File: src/rtl/dp_ctrl_pkg.sv
// Shared types and encodings for the datapath controller.
package dp_ctrl_pkg;

    typedef enum logic [2:0] {
        WAIT,
        DECODE,
        GET_A,
        GET_B,
        ALU,
        WR_REG,
        WR_IMM
    } state_t;

    // Opcode field [15:13]
    localparam logic [2:0] OPC_MOV = 3'b110;
    localparam logic [2:0] OPC_ALU = 3'b101;

    // op field [12:11] under OPC_ALU
    localparam logic [1:0] OP_ADD = 2'b00;
    localparam logic [1:0] OP_CMP = 2'b01;
    localparam logic [1:0] OP_AND = 2'b10;
    localparam logic [1:0] OP_MVN = 2'b11;

    // op field [12:11] under OPC_MOV
    localparam logic [1:0] OP_MOV_REG = 2'b00;
    localparam logic [1:0] OP_MOV_IMM = 2'b10;

    // Shifter codes
    localparam logic [1:0] SH_NONE = 2'b00;
    localparam logic [1:0] SH_LSL  = 2'b01;
    localparam logic [1:0] SH_LSR  = 2'b10;
    localparam logic [1:0] SH_ASR  = 2'b11;

endpackage

File: src/rtl/instr_decoder.sv
// Combinational instruction decoder: field extraction, immediates, class flags.
module instr_decoder
    import dp_ctrl_pkg::*;
#(
    parameter int DATA_W     = 16,
    parameter int REG_ADDR_W = 3
) (
    input  logic [15:0]           ir,
    output logic [REG_ADDR_W-1:0] rn,
    output logic [REG_ADDR_W-1:0] rd,
    output logic [REG_ADDR_W-1:0] rm,
    output logic [1:0]            sh,
    output logic [1:0]            op,
    output logic [DATA_W-1:0]     sximm8,
    output logic [DATA_W-1:0]     sximm5,
    output logic                  is_mov_imm,
    output logic                  is_mov_reg,
    output logic                  is_alu,
    output logic                  is_cmp,
    output logic                  is_mvn,
    output logic                  is_illegal
);

    logic [2:0] opc;

    assign opc    = ir[15:13];
    assign op     = ir[12:11];
    assign rn     = ir[10:8];
    assign rd     = ir[7:5];
    assign sh     = ir[4:3];
    assign rm     = ir[2:0];
    assign sximm8 = {{(DATA_W-8){ir[7]}}, ir[7:0]};
    assign sximm5 = {{(DATA_W-5){ir[4]}}, ir[4:0]};

    // Only MOV with op 00/10 and the four ALU ops are defined.
    assign is_mov_imm = (opc == OPC_MOV) && (op == OP_MOV_IMM);
    assign is_mov_reg = (opc == OPC_MOV) && (op == OP_MOV_REG);
    assign is_alu     = (opc == OPC_ALU);
    assign is_cmp     = is_alu && (op == OP_CMP);
    assign is_mvn     = is_alu && (op == OP_MVN);
    assign is_illegal = !(is_mov_imm || is_mov_reg || is_alu);

endmodule

File: src/rtl/datapath_controller.sv
// Moore FSM sequencing the register/ALU datapath: read A, read B, ALU, write-back.
module datapath_controller
    import dp_ctrl_pkg::*;
#(
    parameter int DATA_W     = 16,
    parameter int REG_ADDR_W = 3
) (
    input  logic                  clk,
    input  logic                  reset_n,
    input  logic                  start,
    input  logic [15:0]           instr,
    output logic                  busy,
    output logic                  done,
    output logic                  illegal,
    output logic                  write,
    output logic                  vsel,
    output logic                  loada,
    output logic                  loadb,
    output logic                  loadc,
    output logic                  loads,
    output logic                  asel,
    output logic                  bsel,
    output logic [REG_ADDR_W-1:0] readnum,
    output logic [REG_ADDR_W-1:0] writenum,
    output logic [1:0]            shift,
    output logic [1:0]            ALUop,
    output logic [DATA_W-1:0]     datapath_in
);

    state_t                state, state_nxt;
    logic [15:0]           ir;
    logic [REG_ADDR_W-1:0] rn, rd, rm;
    logic [1:0]            sh, op;
    logic [DATA_W-1:0]     sximm8;
    logic                  is_mov_imm, is_mov_reg, is_alu, is_cmp, is_mvn, is_illegal;

    instr_decoder #(
        .DATA_W     (DATA_W),
        .REG_ADDR_W (REG_ADDR_W)
    ) u_dec (
        .ir         (ir),
        .rn         (rn),
        .rd         (rd),
        .rm         (rm),
        .sh         (sh),
        .op         (op),
        .sximm8     (sximm8),
        .sximm5     (),
        .is_mov_imm (is_mov_imm),
        .is_mov_reg (is_mov_reg),
        .is_alu     (is_alu),
        .is_cmp     (is_cmp),
        .is_mvn     (is_mvn),
        .is_illegal (is_illegal)
    );

    // Static controls follow ir in every state; only the pulses depend on state.
    assign busy        = (state != WAIT);
    assign shift       = is_mov_imm ? SH_NONE : sh;
    assign ALUop       = is_alu ? op : OP_ADD;
    assign asel        = is_mov_reg || is_mvn;
    assign bsel        = 1'b0;
    assign datapath_in = sximm8;

    // State, instruction and completion flags; reset abandons any in-flight instruction.
    always_ff @(posedge clk or negedge reset_n) begin
        if (!reset_n) begin
            state   <= WAIT;
            ir      <= '0;
            done    <= 1'b0;
            illegal <= 1'b0;
        end else begin
            state   <= state_nxt;
            if (state == WAIT && start)
                ir <= instr;
            done    <= (state != WAIT) && (state_nxt == WAIT);
            illegal <= (state == DECODE) && is_illegal;
        end
    end

    // Next-state and per-state control pulses.
    always_comb begin
        state_nxt = state;
        loada     = 1'b0;
        loadb     = 1'b0;
        loadc     = 1'b0;
        loads     = 1'b0;
        write     = 1'b0;
        vsel      = 1'b0;
        readnum   = rm;
        writenum  = '0;
        case (state)
            WAIT: begin
                if (start)
                    state_nxt = DECODE;
            end
            DECODE: begin
                if (is_mov_imm)
                    state_nxt = WR_IMM;
                else if (is_mov_reg || is_mvn)
                    state_nxt = GET_B;
                else if (is_alu)
                    state_nxt = GET_A;
                else
                    state_nxt = WAIT;
            end
            GET_A: begin
                readnum   = rn;
                loada     = 1'b1;
                state_nxt = GET_B;
            end
            GET_B: begin
                loadb     = 1'b1;
                state_nxt = ALU;
            end
            ALU: begin
                loadc     = 1'b1;
                loads     = is_cmp;
                state_nxt = is_cmp ? WAIT : WR_REG;
            end
            WR_REG: begin
                write     = 1'b1;
                writenum  = rd;
                state_nxt = WAIT;
            end
            WR_IMM: begin
                write     = 1'b1;
                vsel      = 1'b1;
                writenum  = rn;
                state_nxt = WAIT;
            end
            default: state_nxt = WAIT;
        endcase
    end

endmodule

File: config.mk
export PLATFORM = ihp-sg13g2
export DESIGN_NAME = datapath_controller
export DESIGN_NICKNAME = d
export VERILOG_FILES = /design/src/rtl/dp_ctrl_pkg.sv /design/src/rtl/instr_decoder.sv /design/src/rtl/datapath_controller.sv
export SDC_FILE = /design/constraint.sdc
export NUM_CORES = 1
export LEC_CHECK = 0
export ABC_AREA = 1
export BUFFER_PORTS_ARGS = -buffer_cell sg13g2_buf_2
export CORE_AREA = 35 35 99 102
export DETAILED_ROUTE_END_ITERATION = 10
export DIE_AREA = 0 0 134 137
export GPL_ROUTABILITY_DRIVEN = 0
export PLACE_DENSITY = 0.87
export SLEW_MARGIN = 20
export SYNTH_ARGS = -nofsm -noshare
export SYNTH_HDL_FRONTEND = slang
export SYNTH_SLANG_ARGS = --single-unit
export TNS_END_PERCENT = 100
File: constraint.sdc
create_clock -name clk -period 1.4 [get_ports clk]
set_input_delay 0.21 -clock clk [delete_from_list [all_inputs] [get_ports clk]]
set_output_delay 0.21 -clock clk [all_outputs]
set_load 0.01 [all_outputs]
File: ihp-sg13g2_excerpts/config.mk
# From ihp-sg13g2/config.mk (excerpt)
# A value set with ?= is a default, which the design's own settings replace.
export DONT_USE_CELLS += \
sg13g2_lgcp_1 \
sg13g2_sighold \
sg13g2_slgcp_1 \
sg13g2_dfrbp_2
export MIN_ROUTING_LAYER    ?= Metal2
export MAX_ROUTING_LAYER    ?= Metal5
File: ihp-sg13g2_excerpts/tech.lef
# From ihp-sg13g2/lef/sg13g2_tech.lef (excerpt)
LAYER Metal2
  TYPE ROUTING ;
  DIRECTION VERTICAL ;
  PITCH 0.48 ;
  WIDTH 0.20 ;
END Metal2
LAYER Metal3
  TYPE ROUTING ;
  DIRECTION HORIZONTAL ;
  PITCH 0.42 ;
  WIDTH 0.20 ;
END Metal3
LAYER Metal4
  TYPE ROUTING ;
  DIRECTION VERTICAL ;
  PITCH 0.48 ;
  WIDTH 0.20 ;
END Metal4
LAYER Metal5
  TYPE ROUTING ;
  DIRECTION HORIZONTAL ;
  PITCH 0.42 ;
  WIDTH 0.20 ;
END Metal5
# From ihp-sg13g2/lef/sg13g2_stdcell.lef (excerpt)
SITE CoreSite
  CLASS CORE ;
  SIZE 0.48 BY 3.78 ;
END CoreSite
File: ihp-sg13g2_excerpts/setRC.tcl
# From ihp-sg13g2/setRC.tcl (excerpt)
# Resistance in kohm and capacitance in pF, per um of wire. Final timing uses extracted values instead.
set_layer_rc -layer Metal2 -resistance 2.53519E-03 -capacitance 1.69121E-04
set_layer_rc -layer Metal3 -resistance 1.54329E-03 -capacitance 1.82832E-04
set_layer_rc -layer Metal4 -resistance 6.31424E-04 -capacitance 1.66454E-04
set_layer_rc -layer Metal5 -resistance 6.84051E-04 -capacitance 8.57431E-05
set_wire_rc -signal -resistance 2.07259E-03 -capacitance 1.73072E-04
set_wire_rc -clock -resistance 2.48603E-03 -capacitance 1.44812E-04
File: ihp-sg13g2_excerpts/cells.lib
/* Parts of the Liberty data used for synthesis and timing (excerpt, values as in the source). It
   holds, for a selection of cell families, the type with the most total area after synthesis of run
   1. It also covers part of the worst setup path after layout of run 1. Delay tables are given for
   some arcs of that path, cut to the rows and columns near its slews and loads. Further tables are
   examples, with their first few index points only. Other cells, attributes and tables are omitted.
   */
/* ihp-sg13g2/lib/sg13g2_stdcell_typ_1p20V_25C.lib */
library (sg13g2_stdcell_typ_1p20V_25C) {
  delay_model : table_lookup;
  capacitive_load_unit (1,pf);
  leakage_power_unit : "1pW";
  time_unit : "1ns";
  voltage_unit : "1V";
  nom_temperature : 25;
  nom_voltage : 1.2;
  operating_conditions (sg13g2_stdcell_typ_1p20V_25C) {
    process : 1;
    temperature : 25;
    voltage : 1.2;
  }
  lu_table_template (TIMING_DELAY_7x7ds1) {
    variable_1 : input_net_transition;
    variable_2 : total_output_net_capacitance;
  }
  power_lut_template (passive_POWER_7x1ds1) {
    variable_1 : input_transition_time;
  }
  cell (sg13g2_buf_1) {
    area : 7.2576;
    cell_leakage_power : 110.317;
    pin (X) {
      direction : "output";
      function : "A";
      timing () {
        related_pin : "A";
        timing_sense : positive_unate;
        timing_type : combinational;
        cell_fall (TIMING_DELAY_7x7ds1) {
          index_1 ("0.174, 0.3294");
          index_2 ("0.001, 0.0234");
          values ( \
            "0.105421, 0.163464", \
            "0.132725, 0.194589" \
          );
        }
      }
    }
    pin (A) {
      direction : "input";
      capacitance : 0.00226339;
    }
  }
  cell (sg13g2_buf_2) {
    area : 9.072;
    pin (X) {
      direction : "output";
      function : "A";
      timing () {
        related_pin : "A";
        timing_sense : positive_unate;
        timing_type : combinational;
        cell_rise (TIMING_DELAY_7x7ds1) {
          index_1 ("0.0186, 0.0966");
          index_2 ("0.001, 0.0468, 0.078");
          values ( \
            "0.0560683, 0.126202, 0.169967", \
            "0.0935084, 0.164723, 0.20844" \
          );
        }
      }
    }
    pin (A) {
      direction : "input";
      capacitance : 0.00261926;
    }
  }
  cell (sg13g2_dfrbpq_1) {
    area : 48.9888;
    cell_leakage_power : 510.516;
    pin (Q) {
      direction : "output";
      function : "IQ";
      timing () {
        related_pin : "CLK";
        timing_sense : non_unate;
        timing_type : rising_edge;
        cell_fall (TIMING_DELAY_7x7ds1) {
          index_1 ("0.0186, 0.0966");
          index_2 ("0.0234, 0.039, 0.0648");
          values ( \
            "0.209118, 0.243731, 0.300859", \
            "0.246853, 0.281603, 0.338701" \
          );
        }
      }
    }
    pin (CLK) {
      direction : "input";
      capacitance : 0.00276968;
      internal_power () {
        rise_power (passive_POWER_7x1ds1) {
          index_1 ("0.0186, 0.0966, 0.174");
          values ( \
            "0.0110468, 0.0106605, 0.0106869" \
          );
        }
      }
    }
    pin (D) {
      direction : "input";
      capacitance : 0.00141962;
    }
    pin (RESET_B) {
      direction : "input";
      capacitance : 0.00508666;
    }
    ff (IQ,IQN) {
      clear : "RESET_B'";
      clocked_on : "CLK";
      next_state : "D";
    }
  }
  cell (sg13g2_inv_1) {
    area : 5.4432;
    pin (Y) {
      direction : "output";
      function : "!(A)";
      timing () {
        related_pin : "A";
        timing_sense : negative_unate;
        timing_type : combinational;
        cell_rise (TIMING_DELAY_7x7ds1) {
          index_1 ("0.0186, 0.0966, 0.174");
          index_2 ("0.001, 0.0234");
          values ( \
            "0.0205647, 0.0848969", \
            "0.0398334, 0.127379", \
            "0.0494593, 0.16103" \
          );
        }
      }
    }
    pin (A) {
      direction : "input";
      capacitance : 0.00286745;
    }
  }
  cell (sg13g2_mux2_1) {
    area : 18.144;
    cell_leakage_power : 246.339;
    pin (X) {
      direction : "output";
      function : "(!S*A0)+(S*A1)";
    }
    pin (A0) {
      direction : "input";
      capacitance : 0.00278055;
    }
    pin (A1) {
      direction : "input";
      capacitance : 0.00288461;
    }
    pin (S) {
      direction : "input";
      capacitance : 0.00505031;
    }
  }
  cell (sg13g2_nand2_1) {
    area : 7.2576;
    cell_leakage_power : 81.2456;
    pin (Y) {
      direction : "output";
      function : "!(A*B)";
    }
    pin (A) {
      direction : "input";
      capacitance : 0.00288593;
    }
    pin (B) {
      direction : "input";
      capacitance : 0.00297812;
    }
  }
  cell (sg13g2_nand3_1) {
    area : 9.072;
    pin (Y) {
      direction : "output";
      function : "!(A*B*C)";
      timing () {
        related_pin : "B";
        timing_sense : negative_unate;
        timing_type : combinational;
        cell_fall (TIMING_DELAY_7x7ds1) {
          index_1 ("0.0186, 0.0966, 0.174");
          index_2 ("0.0234, 0.039");
          values ( \
            "0.188643, 0.281644", \
            "0.223065, 0.316535", \
            "0.254611, 0.349713" \
          );
        }
      }
    }
    pin (A) {
      direction : "input";
      capacitance : 0.00287977;
    }
    pin (B) {
      direction : "input";
      capacitance : 0.00300949;
    }
    pin (C) {
      direction : "input";
      capacitance : 0.00297917;
    }
  }
}
# Word level (Yosys, flattened, before mapping)
# Cells that the tools add are included.
[word_totals]
ff_bits = 21
word_cells = 47
inputBits = 19
[classes]
n_reduce_logical = 16
mux = 16
eq_ne = 11
[op_table]
columns = ["operator", "n"]
rows = [
  ["== test 3 bit (second input constant)", 5],
  ["case mux 3 bit (5 select lines)", 1],
  ["two-way mux 3 bit", 4],
  ["two-way mux 2 bit", 4],
  ["logical AND 1 bit", 7],
  ["== test 3 x 2 -> 1 bit (second input constant)", 2],
  ["zero test 3 bit", 2],
  ["two-way mux 1 bit", 6],
  ["case mux 3 bit (2 select lines)", 1],
  ["== test 2 bit (second input constant)", 2],
  ["== test 3 x 1 -> 1 bit (second input constant)", 1],
  ["logical OR 1 bit", 3],
  ["nonzero test 3 bit", 1],
  ["== test 2 x 1 -> 1 bit (second input constant)", 1],
  ["zero test 2 bit", 1],
  ["OR reduction 2 bit", 1],
  ["zero test 1 bit", 1],
]

# Longest topological paths before layout
# Gate-level depths: netlist of run 1.
[logic_depth]
ltp_word = 8
ltp_mapped = 7
mapped_depth_nobuf = 7

# By module
# Synthesis of run 1 repeated with hierarchy kept, for this count alone.
[hier_totals]
cells_unflattened = 185
hier_area_um2 = 2353.3
[by_module_without_submodules]
columns = ["mod", "instances", "cells_per_inst", "seq_area_each_um2", "area_each_um2"]
rows = [
  ["datapath_controller", 1, 126, 1028.8, 1923.3],
  ["instr_decoder", 1, 59, 0.0, 430.0],
]

# Least setup slack after synthesis of run 1
# OpenSTA, ideal clock, no wires.
[synth_timing]
path_kind = "flip-flop to output port"
from = "reg state[0]"
to = "out readnum[0]"
path_slack_ps = 514
stages_incl_launch_ff = 5
n_path_buf = 1
required_time_ps = 1190
t_arrival_ps = 676
cell_sequence = "dfrbpq_1 > inv_1 > nand3_1 > buf_1 > mux2_1"
[synth_between]
elab_chain_cells = 2
[synth_lines]
columns = ["element", "line", "rtl"]
rows = [
  ["start, declared", "datapath_controller.sv:30", "state_t state, state_nxt;"],
  ["start signal, assigned", "datapath_controller.sv:73", "state <= state_nxt;"],
  ["== test 3 x 2 -> 1 bit", "datapath_controller.sv:92", "case (state)"],
  ["two-way mux 3 bit", "datapath_controller.sv:92", ""],
  ["end, declared", "datapath_controller.sv:23", "output logic [REG_ADDR_W-1:0] readnum,"],
]
# No other way between the ends.

# Worst setup path after layout of run 1
[layout_timing]
from = "reg state[0]"
to = "out loada"
[layout_between]
elab_chain_cells = 2
[layout_lines]
columns = ["element", "line", "rtl"]
rows = [
  ["== test 3 x 2 -> 1 bit", "datapath_controller.sv:92", ""],
  ["two-way mux 1 bit", "datapath_controller.sv:92", ""],
  ["end, declared", "datapath_controller.sv:17", "output logic loada,"],
]
# No other way between the ends.

# The excerpt's cells in the synthesized netlist of run 1
[synth_cells_by_type]
columns = ["cell", "n", "total_area_um2"]
rows = [
  ["dfrbpq_1", 21, 1028.8],
  ["mux2_1", 13, 235.9],
  ["buf_1", 18, 130.6],
  ["nand2_1", 12, 87.1],
  ["nand3_1", 8, 72.6],
  ["inv_1", 12, 65.3],
  ["buf_2", 1, 9.1],
  ["types not in the excerpt (14)", 41, 404.6],
  ["total", 126, 2033.9],
]

# Cell delays on the worst setup path of the routed design of run 1
# Loads are pin plus wire capacitance. Wire resistance can move a delay away from a plain table lookup.
[layout_launch]
path_kind = "flip-flop to output port"
launch_clock_arrival_ns = 0.2026
[layout_arcs]
columns = ["cell", "pins", "edge_in_out", "input_wire_delay_ns", "in_slew_ns", "fanout", "output_load_pF", "cell_delay_ns", "out_arrival_ns"]
rows = [
  ["dfrbpq_1", "CLK->Q", "rise->fall", 0.0000, 0.0729, 6, 0.0370, 0.2654, 0.4680],
  ["inv_1", "A->Y", "fall->rise", 0.0003, 0.1185, 2, 0.0122, 0.0899, 0.5582],
  ["nand3_1", "B->Y", "rise->fall", 0.0000, 0.0739, 4, 0.0252, 0.2235, 0.7818],
  ["buf_1", "A->X", "fall->fall", 0.0002, 0.2258, 4, 0.0170, 0.1566, 0.9386],
  ["inv_1", "A->Y", "fall->rise", 0.0002, 0.0649, 1, 0.0040, 0.0426, 0.9814],
  ["buf_2", "A->X", "rise->rise", 0.0000, 0.0330, 1, 0.0166, 0.0868, 1.0682],
]
[layout_path_end]
t_arrival_ns = 1.0685
required_time_ns = 1.1900
path_slack_ns = 0.1215

==> summary.txt, run 1 <==
Worst setup path
  • Capturing element type of the critical path: output port
  • Arrival @ worst endpoint: between 1 and 1.5 ns
  • Classification of the worst setup path: reg2out
  • Critical Path Fanout Max: 6
  • Required time reported for the critical path endpoint: about 1.2 ns
  • CP startpoint kind: register

STA
  • Worst Hold Margin: 0.187 ns
  • Tcrit/Tclk final: 0.913
  • Transition at the pin with the smallest max-transition slack: a little under 0.4 ns
  • Number of failing setup endpoints in the final timing report: 0
  • Final Hold Fails: 0
  • Max Clock Skew: between 0.009 and 0.01 ns
  • Max-fanout violation count: 0
  • Unrepaired setup endpoints after global routing: false
  • Minimum clock period: 1.28 ns
  • Relative slew margins: 0.845
  • Final-layout setup total negative slack: 0 ns
  • Max Slew Vio Count: 0
  • Max Freq: ~780 MHz

Global route
  • Sum of overflow across all layers after global routing: 0
  • Metal4 track utilization from global routing: 0
  • Number of antenna violations at the first check in global routing: 0
  • GR Metal2 Demand/Resource: 0.107
  • Pin count of the biggest net entering global routing: 9
  • First-pass GRT wire length: ~7500 um
  • Global-route usage over all layers: 0.0398
  • GR Util Metal3: 0.0569
  • GRT busiest layer: Metal2
  • Via count of the first global-routing pass: between 900 and 1000

Route
  • Pre-antenna DRT Iters: 4
  • Iter 0 DRT Violations: 37
  • Via total after detailed routing: 927
  • Number of nets still failing antenna checks after routing: 0
  • Via-to-Cell Ratio: 5.30
  • Number of DRC violations after detailed routing: 0
  • WL final: approximately 5300 um
  • Average wire per standard cell: 30.3 um

Clocking
  • Clock network latency to the later pin of the worst-skew pair: ~0.20 ns
  • Clock sink total: 21
  • Post-cts hold buffer count: 0
  • Count of H-tree levels built during CTS: 2
  • Post-CTS repair timing setup buffer count: 0
  • Buffers from clock root to sink, at most: 2
  • Resized Gates After CTS: 0
  • Root Buffer Master: sg13g2_buf_2
  • CTS tree: built
  • Clock transition at the registers of the reported paths: about 0.070 ns
  • TritonCTS Buffers: 5

Flow run
  • Number of maximum-capacitance constraint violations: 0

Layout
  • # fillers: between 200 and 250
  • Signed area change from the synthesized netlist to the final layout: 21.9%
  • Flip-flop and latch area: 1030 sq um
  • Number of cells in the finished layout apart from fillers: 175
  • Most common library cell in the layout ignoring fill and taps: sg13g2_buf_2
  • Most used cells in the layout excluding fill and tap cells: sg13g2_buf_2 (59), sg13g2_dfrbpq_1 (21), sg13g2_inv_1 (15)
  • Ratio of cells with drive above 1 in the final layout: 0.411
  • Final cell area excluding filler cells: 2480 sq um
  • Multi-input logic area: 737 sq um
  • Final standard cell utilization of the core: 0.642
  • Antenna diode count: 0
  • Net count, final: around 190

Place
  • Number of placed cells counting well taps: roughly 170
  • Total placed instance area: between 2000 and 2500 sq um
  • IO Port Bufs: between 50 and 60
  • Post-detail-place hpwl: ~4700 um

Outcome
  • Run status: finished clean

Logic synthesis
  • Cell count after synthesis: between 100 and 150
  • Synth warn: 1
  • Post-Synthesis Net Count: 145
  • Mean area per synthesized cell: ~16 sq um
  • Area of the mapped netlist: around 2000 sq um
  • Yosys reg bits: 21
  • Sequential fraction of the synthesis area: 0.506
  • Number of different library cells in the post-synthesis netlist: 21

Floorplan
  • Chip Width: between 100 and 150 um
  • Chip height: between 100 and 150 um
  • Area enclosed by the die boundary: between 15000 and 20000 sq um
  • Number of well taps: 0
  • Boundary pin count: 56
  • Row Count: 16
  • Starting density of the core: 0.527
  • Core Box Area: just under 4000 sq um

Power and ir drop
  • Maximum vdd ir drop: slightly above 9 mV
  • Power density relative to cell area: about 1100 nW/um^2
  • Leakage dissipation: 0.0998 uW

Hold path
  • Type of the worst min-delay path: in2reg
## sequential cells by signal, indices dropped and copies added, names as in the netlist
signal   count
ir          16
illegal      1
state        3
done         1
## cells by family after synthesis
group	Yosys count	synth area share
other cells	1	0.00357
simple gates	45	0.197
compound gates	11	0.0491
buf+inv	35	0.128
flops	21	0.506
mux	13	0.116
## per-layer routing
layer	wire [um]	vias to the layer above
Metal1	-	496
Metal2	3140	408
Metal3	2030	21
Metal4	123	2
Metal5	13	-
## area by class of cell
type | count | share of cell area
clock buffer | 5 | 0.0183
clock inverter | 3 | 0.00658
inverter | 14 | 0.0337
multi-input combinational | 69 | 0.297
sequential | 21 | 0.415
tie | 1 | 0.00293
timing repair buffer | 62 | 0.227
## critical path: stages (launching register included)
cell and delay (ns):
sg13g2_dfrbpq_1 0.27, sg13g2_inv_1 0.09, sg13g2_nand3_1 0.22, sg13g2_buf_1 0.16, sg13g2_inv_1 0.04, sg13g2_buf_2 0.09
## cells in the mapped netlist (all sizes together)
| cell | instances | area [sq um] |
|---|---|---|
| buf | 21 | 178 |
| dfrbpq | 21 | 1030 |
| nand2 | 15 | 120 |
| inv | 14 | 83.5 |
| mux2 | 13 | 236 |
| nor2 | 13 | 105 |
| nand3 | 8 | 72.6 |
| a21oi | 7 | 63.5 |
| nor2b | 4 | 36.3 |
| o21ai | 4 | 36.3 |
| nor3 | 3 | 49.0 |
| and2 | 1 | 9.07 |
| nand2b | 1 | 9.07 |
| tielo | 1 | 7.26 |
## worst paths after layout
kind                            cells past startpoint            endpoint  slack [ns]               start
worst max register to register                      4   ir[3]$_DFFE_PN0P_        0.26  state[0]$_DFF_PN0_
min in group asynchronous                           1  ir[12]$_DFFE_PN0P_        0.23             reset_n
worst min-delay path                                3   ir[7]$_DFFE_PN0P_        0.19            instr[7]
worst max-delay path                                5               loada        0.12  state[0]$_DFF_PN0_
max in group asynchronous                           2   ir[3]$_DFFE_PN0P_        0.91             reset_n
worst min register to register                      2  ir[14]$_DFFE_PN0P_        0.32  ir[14]$_DFFE_PN0P_
## power by group
group / internal [uW] / switching, uW
Sequential: 1210 / 146
Clock: 78.0 / 137
Combinational: 549 / 589
## metrics by stage
step / worst slack [ns] / total power, uW
2_1_floorplan: 0.514 / 2100
3_3_place_gp: 0.322 / 2490
3_5_place_dp: 0.303 / 2540
4_1_cts: 0.121 / 2750
5_1_grt: 0.0544 / 2880
6_report: 0.121 / 2710
Note: power is estimated with default switching activity, not from simulation.
==> run 2: changes to the inputs <==
CELL_PAD_IN_SITES_DETAIL_PLACEMENT = 1   (was not set)
CELL_PAD_IN_SITES_GLOBAL_PLACEMENT = 2   (was not set)
CORE_AREA = 35 35 118 121   (was 35 35 99 102)
DIE_AREA = 0 0 153 156   (was 0 0 134 137)
PLACE_DENSITY = 0.85   (was 0.87)
==> run 2 against run 1 <==
Effect of this change: clock power up 27%; die area grew 30%; cell area grew 0.59%; first-iteration DRC count increased by 11%; count of clock-buffer cells in the layout unchanged; critical path type unchanged; largest cell class unchanged.
==> summary.txt, run 2 (same netlist as run 1, synthesis figures left out) <==
Worst setup path
  • Worst flop-to-flop path startpoint: state[0]$_DFF_PN0_
  • Crit path max-delay cell type: sg13g2_nand3_1
  • Family of cells with the greatest summed delay on the critical path: simple AND/OR/NAND/NOR gates
  • Bufs and invs on worst path: 2 (-2)
  • Delay of the slowest critical-path stage: 0.29 ns (+0.02 ns)
  • Startpoint of the most critical setup path: state[0]$_DFF_PN0_
  • Arrival @ worst endpoint: 1.10 ns (+0.03 ns)
  • Classification of the worst setup path: reg2out
  • Capturing element type of the critical path: output port
  • Cell-by-cell trace of the critical path: inv_1, nand3_1, mux2_1, buf_2
  • Critical Path Fanout Max: 7 (+1)
  • CP startpoint kind: register
  • Required time reported for the critical path endpoint: 1.19 ns (about the same)

Global route
  • Global-route usage over all layers: 0.0298 (-0.00992)
  • Number of antenna violations at the first check in global routing: 0 (unchanged)
  • First-pass GRT wire length: 7610 um (+1.0%)
  • Sum of overflow across all layers after global routing: 0 (unchanged)
  • Pin count of the biggest net entering global routing: 9 (unchanged)
  • Via count of the first global-routing pass: 1000 (+5.9%)

Layout
  • Most common library cell in the layout ignoring fill and taps: sg13g2_buf_2
  • Largest Register: ir
  • Ratio of cells with drive above 1 in the final layout: 0.414 (+0.00236)
  • Final cell area excluding filler cells: 2490 sq um (+0.59%)
  • Final standard cell utilization of the core: 0.363 (-0.279)
  • # fillers: 512 (+140%)
  • Largest registers ranked by flip-flop count: ir (16), state (3)
  • Net count, final: 192 (-0.52%)
  • Antenna diode count: 0 (unchanged)
  • Most used cells in the layout excluding fill and tap cells: sg13g2_buf_2 (55), sg13g2_dfrbpq_1 (21), sg13g2_inv_1 (15)
  • Max reg flops: 16 (unchanged)
  • Signed area change from the synthesized netlist to the final layout: 22.7%

Floorplan
  • Chip Width: 153 um (+14%)
  • Starting density of the core: 0.296 (-0.231)
  • Row Count: 22 (+6)
  • Chip height: 156 um (+14%)
  • Number of well taps: 0 (unchanged)
  • Area enclosed by the die boundary: 23900 sq um (+30%)
  • Boundary pin count: 56 (unchanged)
  • Core Box Area: 6870 sq um (+78%)

Clocking
  • Post-CTS repair timing setup buffer count: 0 (unchanged)
  • Clock transition at the registers of the reported paths: 0.04 ns (-0.03 ns)
  • Clock sink total: 21 (unchanged)
  • Count of H-tree levels built during CTS: 2 (unchanged)
  • Post-cts hold buffer count: 0 (unchanged)
  • Clock network latency to the later pin of the worst-skew pair: 0.19 ns (about the same)
  • CTS tree: built
  • TritonCTS Buffers: 5 (unchanged)
  • Resized Gates After CTS: 0 (unchanged)
  • Root Buffer Master: sg13g2_buf_4
  • Buffers from clock root to sink, at most: 2 (unchanged)

Hold path
  • Type of the worst min-delay path: in2reg
  • Hold path startpoint: instr[12]

Place
  • Post-detail-place hpwl: 4830 um (+2.8%)
  • Total placed instance area: 2410 sq um (-0.53%)
  • IO Port Bufs: 54 (unchanged)

STA
  • Minimum clock period: 1.31 ns (+0.0359 ns)
  • Max Clock Skew: 0.00283 ns (-0.00652 ns)
  • Unrepaired setup endpoints after global routing: false
  • Max Freq: 761 MHz (-2.7%)
  • Max Slew Vio Count: 0 (unchanged)
  • Final-layout setup total negative slack: 0 ns (unchanged)
  • Max-fanout violation count: 0 (unchanged)
  • Final Hold Fails: 0 (unchanged)
  • Transition at the pin with the smallest max-transition slack: 0.318 ns (-0.0706 ns)
  • Relative slew margins: 0.873 (+0.0282)
  • Worst Hold Margin: 0.197 ns (+0.00992 ns)
  • Number of failing setup endpoints in the final timing report: 0 (unchanged)
  • Tcrit/Tclk final: 0.939 (+0.0256)

Route
  • Pre-antenna DRT Iters: 4 (unchanged)
  • Average wire per standard cell: 31.4 um (+3.5%)
  • Iter 0 DRT Violations: 41 (+11%)
  • Via-to-Cell Ratio: 5.25 (-0.94%)
  • Number of nets still failing antenna checks after routing: 0 (unchanged)
  • Number of DRC violations after detailed routing: 0 (unchanged)
  • WL final: 5460 um (+2.9%)
  • Via total after detailed routing: 913 (-1.5%)

Flow run
  • Number of maximum-capacitance constraint violations: 0 (unchanged)

Power and ir drop
  • Final total power: 2750 uW (+1.4%)
  • Net switching component of the power: 851 uW (-2.5%)
  • Power share of the sequential group: 0.496 (-0.005)
  • Proportion of power drawn by combinational gates: 0.404 (-0.015)
  • Clock Power Share: 0.100 (+0.021)
  • Share of total power consumed by net switching: 0.309 (-0.0122)
  • Power density relative to cell area: 1100 nW/um^2 (+0.78%)
  • Internal Power: 1900 uW (+3.2%)
  • Maximum vdd ir drop: 6.12 mV (-33%)
  • Leakage dissipation: 0.269 uW (+170%)

Outcome
  • Run status: finished clean
[run 2: power by group through the flow]
stage	Sequential [uW]	Clock, uW	Combinational [uW]
final	1360	274	1110
after global routing	1390	299	1240
after CTS	1370	284	1160
after detailed placement	1380	0	1160
after global placement	1360	0	1140
after floorplan	1350	0	750
[run 2: path summary, 6_finish.rpt]
| path | depth (start not counted) | end | slack, ns |
|---|---|---|---|
| min reg2reg | 2 | ir[14]$_DFFE_PN0P_ | 0.32 |
| min in group asynchronous | 1 | done$_DFF_PN0_ | 0.27 |
| max | 4 | readnum[0] | 0.09 |
| max in group asynchronous | 2 | ir[6]$_DFFE_PN0P_ | 0.85 |
| min | 3 | ir[12]$_DFFE_PN0P_ | 0.20 |
| max reg2reg | 4 | ir[4]$_DFFE_PN0P_ | 0.34 |
[run 2: final cells by class]
type	instances	area (sq um)	area share
Clock buffer	5	72.6	0.0291
Clock inverter	3	16.3	0.00655
Inverter	14	83.5	0.0335
Multi-Input combinational cell	69	737	0.295
Sequential cell	21	1030	0.412
Tie cell	1	7.26	0.00291
Timing Repair Buffer	61	550	0.220
[run 2: through the flow]
step	setup WS, ns	cells
after floorplan	0.514	126
after global placement	0.368	166
after detailed placement	0.289	166
after CTS	0.0692	174
after global routing	0.00711	174
final	0.0856	174
[run 2: routing by layer]
metal   wire length (um)  vias up  track usage
Metal3              2750        4       0.0535
Metal4                 9        0            0
Metal1                 -      496            -
Metal5                 0        -            0
Metal2              2700      413       0.0670
[run 2: worst min-delay path: stages]
cell	delay, ns
sg13g2_buf_2	0.06
sg13g2_nor2_1	0.06
sg13g2_a21oi_1	0.03
==> run 3: changes to the inputs <==
CORE_AREA = 35 35 120 123   (was 35 35 118 121)
DIE_AREA = 0 0 155 158   (was 0 0 153 156)
PLACE_DENSITY = 0.82   (was 0.85)
clock period = 1.5 ns   (was 1.4 ns; I/O delays follow)
==> run 3 against run 2 <==
Effect of this change: first-iteration DRC count shrank 15%; setup slack gained 0.062 ns; combinational power shrank 7%; cell area shrank 0.36%; die area grew 2.6%.
==> summary.txt, run 3 (same netlist as run 1, synthesis figures left out) <==
Route
  • WL final: 5520 um (+1.2%)
  • Number of DRC violations after detailed routing: 0 (unchanged)
  • Pre-antenna DRT Iters: 4 (unchanged)
  • Via total after detailed routing: 889 (-2.6%)
  • Average wire per standard cell: 31.7 um (+1.2%)
  • Via-to-Cell Ratio: 5.11 (-2.6%)
  • Number of nets still failing antenna checks after routing: 0 (unchanged)
  • Iter 0 DRT Violations: 35 (-15%)

Power and ir drop
  • Clock Power Share: 0.100 (about the same)
  • Net switching component of the power: 808 uW (-4.9%)
  • Internal Power: 1760 uW (-7.4%)
  • Share of total power consumed by net switching: 0.315 (+0.00571)
  • Leakage dissipation: 0.284 uW (+5.6%)
  • Maximum vdd ir drop: 3.35 mV (-45%)
  • Power density relative to cell area: 1030 nW/um^2 (-6.3%)
  • Power share of the sequential group: 0.497 (about the same)
  • Proportion of power drawn by combinational gates: 0.403 (about the same)

Global route
  • Pin count of the biggest net entering global routing: 9 (unchanged)
  • Number of antenna violations at the first check in global routing: 0 (unchanged)
  • Global-route usage over all layers: 0.0299 (+0.0000888)
  • Via count of the first global-routing pass: 1000 (unchanged)
  • Sum of overflow across all layers after global routing: 0 (unchanged)
  • First-pass GRT wire length: 7560 um (-0.66%)

Floorplan
  • Chip Width: 155 um (+1.3%)
  • Starting density of the core: 0.288 (-0.00837)
  • Number of well taps: 0 (unchanged)
  • Boundary pin count: 56 (unchanged)
  • Core Box Area: 7070 sq um (+2.9%)
  • Chip height: 158 um (+1.3%)
  • Row Count: 22 (unchanged)
  • Area enclosed by the die boundary: 24500 sq um (+2.6%)

Clocking
  • Count of H-tree levels built during CTS: 2 (unchanged)
  • Root Buffer Master: sg13g2_buf_4
  • Post-CTS repair timing setup buffer count: 0 (unchanged)
  • Buffers from clock root to sink, at most: 2 (unchanged)
  • Clock sink total: 21 (unchanged)
  • Clock transition at the registers of the reported paths: 0.05 ns (about the same)
  • Resized Gates After CTS: 0 (unchanged)
  • Post-cts hold buffer count: 0 (unchanged)
  • CTS tree: built
  • Clock network latency to the later pin of the worst-skew pair: 0.19 ns (about the same)
  • TritonCTS Buffers: 5 (unchanged)

STA
  • Max Freq: between 700 and 800 MHz
  • Number of failing setup endpoints in the final timing report: 0 (unchanged)
  • Max Slew Vio Count: 0 (unchanged)
  • Final-layout setup total negative slack: 0 ns (unchanged)
  • Minimum clock period: about 1.4 ns
  • Tcrit/Tclk final: 0.901
  • Final Hold Fails: 0 (unchanged)
  • Relative slew margins: 0.867 (-0.00554)
  • Max-fanout violation count: 0 (unchanged)
  • Unrepaired setup endpoints after global routing: false
  • Worst Hold Margin: 0.210 ns (+0.0125 ns)
  • Transition at the pin with the smallest max-transition slack: 0.332 ns (+0.0139 ns)
  • Max Clock Skew: 0.00455 ns (+0.00172 ns)

Layout
  • Most used cells in the layout excluding fill and tap cells: sg13g2_buf_2 (54), sg13g2_dfrbpq_1 (21), sg13g2_inv_1 (15)
  • # fillers: 513 (+0.20%)
  • Most common library cell in the layout ignoring fill and taps: sg13g2_buf_2
  • Net count, final: 192 (unchanged)
  • Largest registers ranked by flip-flop count: ir (16), state (3)
  • Ratio of cells with drive above 1 in the final layout: 0.402 (-0.0115)
  • Max reg flops: 16 (unchanged)
  • Antenna diode count: 0 (unchanged)
  • Largest Register: ir
  • Flip-flop and latch area: 1030 sq um (unchanged)
  • Multi-input logic area: 737 sq um (unchanged)
  • Signed area change from the synthesized netlist to the final layout: 22.2%

Worst setup path
  • Required time reported for the critical path endpoint: 1.27 ns (+0.08 ns)
  • Reg-to-reg slack, setup: 0.40 ns (+0.06 ns)
  • Arrival @ worst endpoint: 1.13 ns (+0.03 ns)
  • Critical Path Fanout Max: 7 (unchanged)
  • CP startpoint kind: register
  • Capturing element type of the critical path: output port
  • Classification of the worst setup path: reg2out

Outcome
  • Run status: finished clean

Hold path
  • Type of the worst min-delay path: in2reg

Place
  • Post-detail-place hpwl: 4840 um (+0.34%)
  • IO Port Bufs: 54 (unchanged)

Flow run
  • Number of maximum-capacitance constraint violations: 0 (unchanged)
## run 3: cell types whose count changed in the layout (fill, tap and decap cells not counted)
cell          previous run  this run
sg13g2_buf_2            55        54
sg13g2_buf_4             6         5
sg13g2_buf_1             5         7
## run 3: metrics by stage
| stage | area, sq um | worst slack, ns | instances | util | total power, uW |
|---|---|---|---|---|---|
| 6_report | 2490 | 0.148 | 174 | 0.352 | 2570 |
| 5_1_grt | 2490 | 0.0438 | 174 | 0.352 | 2730 |
| 4_1_cts | 2490 | 0.128 | 174 | 0.352 | 2620 |
| 3_5_place_dp | 2400 | 0.346 | 166 | 0.339 | 2360 |
| 3_3_place_gp | 2400 | 0.441 | 166 | 0.339 | 2320 |
| 2_1_floorplan | 2030 | 0.599 | 126 | - | 1960 |
## run 3: final timing paths
check | cells past startpoint | end | from
setup / recovery | 4 | readnum[2] | state[0]$_DFF_PN0_
hold / removal | 3 | ir[14]$_DFFE_PN0P_ | instr[14]
setup reg to reg | 4 | ir[0]$_DFFE_PN0P_ | state[0]$_DFF_PN0_
hold reg to reg | 2 | ir[14]$_DFFE_PN0P_ | ir[14]$_DFFE_PN0P_
max in group asynchronous | 2 | ir[12]$_DFFE_PN0P_ | reset_n
min in group asynchronous | 1 | ir[6]$_DFFE_PN0P_ | reset_n
## run 3: final cells by class
type,count,share of cell area
tie,1,0.00292
clock buffer,5,0.0292
multi-input combinational,69,0.296
sequential,21,0.414
inverter,14,0.0336
timing repair buffer,61,0.218
clock inverter,3,0.00657
## run 3: power groups by stage
| stage | Sequential [uW] | Clock [uW] | Combinational [uW] |
|---|---|---|---|
| after floorplan | 1260 | 0 | 700 |
| after global placement | 1270 | 0 | 1050 |
| after detailed placement | 1290 | 0 | 1070 |
| after CTS | 1280 | 266 | 1070 |
| after global routing | 1300 | 286 | 1150 |
| final | 1280 | 258 | 1030 |
## run 3: worst max-delay path: stages, from the launching register on
cell	delay (ns)
sg13g2_dfrbpq_1	0.25
sg13g2_inv_1	0.09
sg13g2_nand3_1	0.30
sg13g2_mux2_1	0.21
sg13g2_buf_2	0.09
## run 3: metal layers
layer | vias to the layer above | routed length (um) | share of wire | track usage
Metal5 | - | 0 | 0 | 0
Metal1 | 494 | - | - | -
Metal2 | 389 | 2470 | 0.45 | 0.0608
Metal4 | 0 | 58 | 0.010 | 0
Metal3 | 6 | 3000 | 0.54 | 0.0588
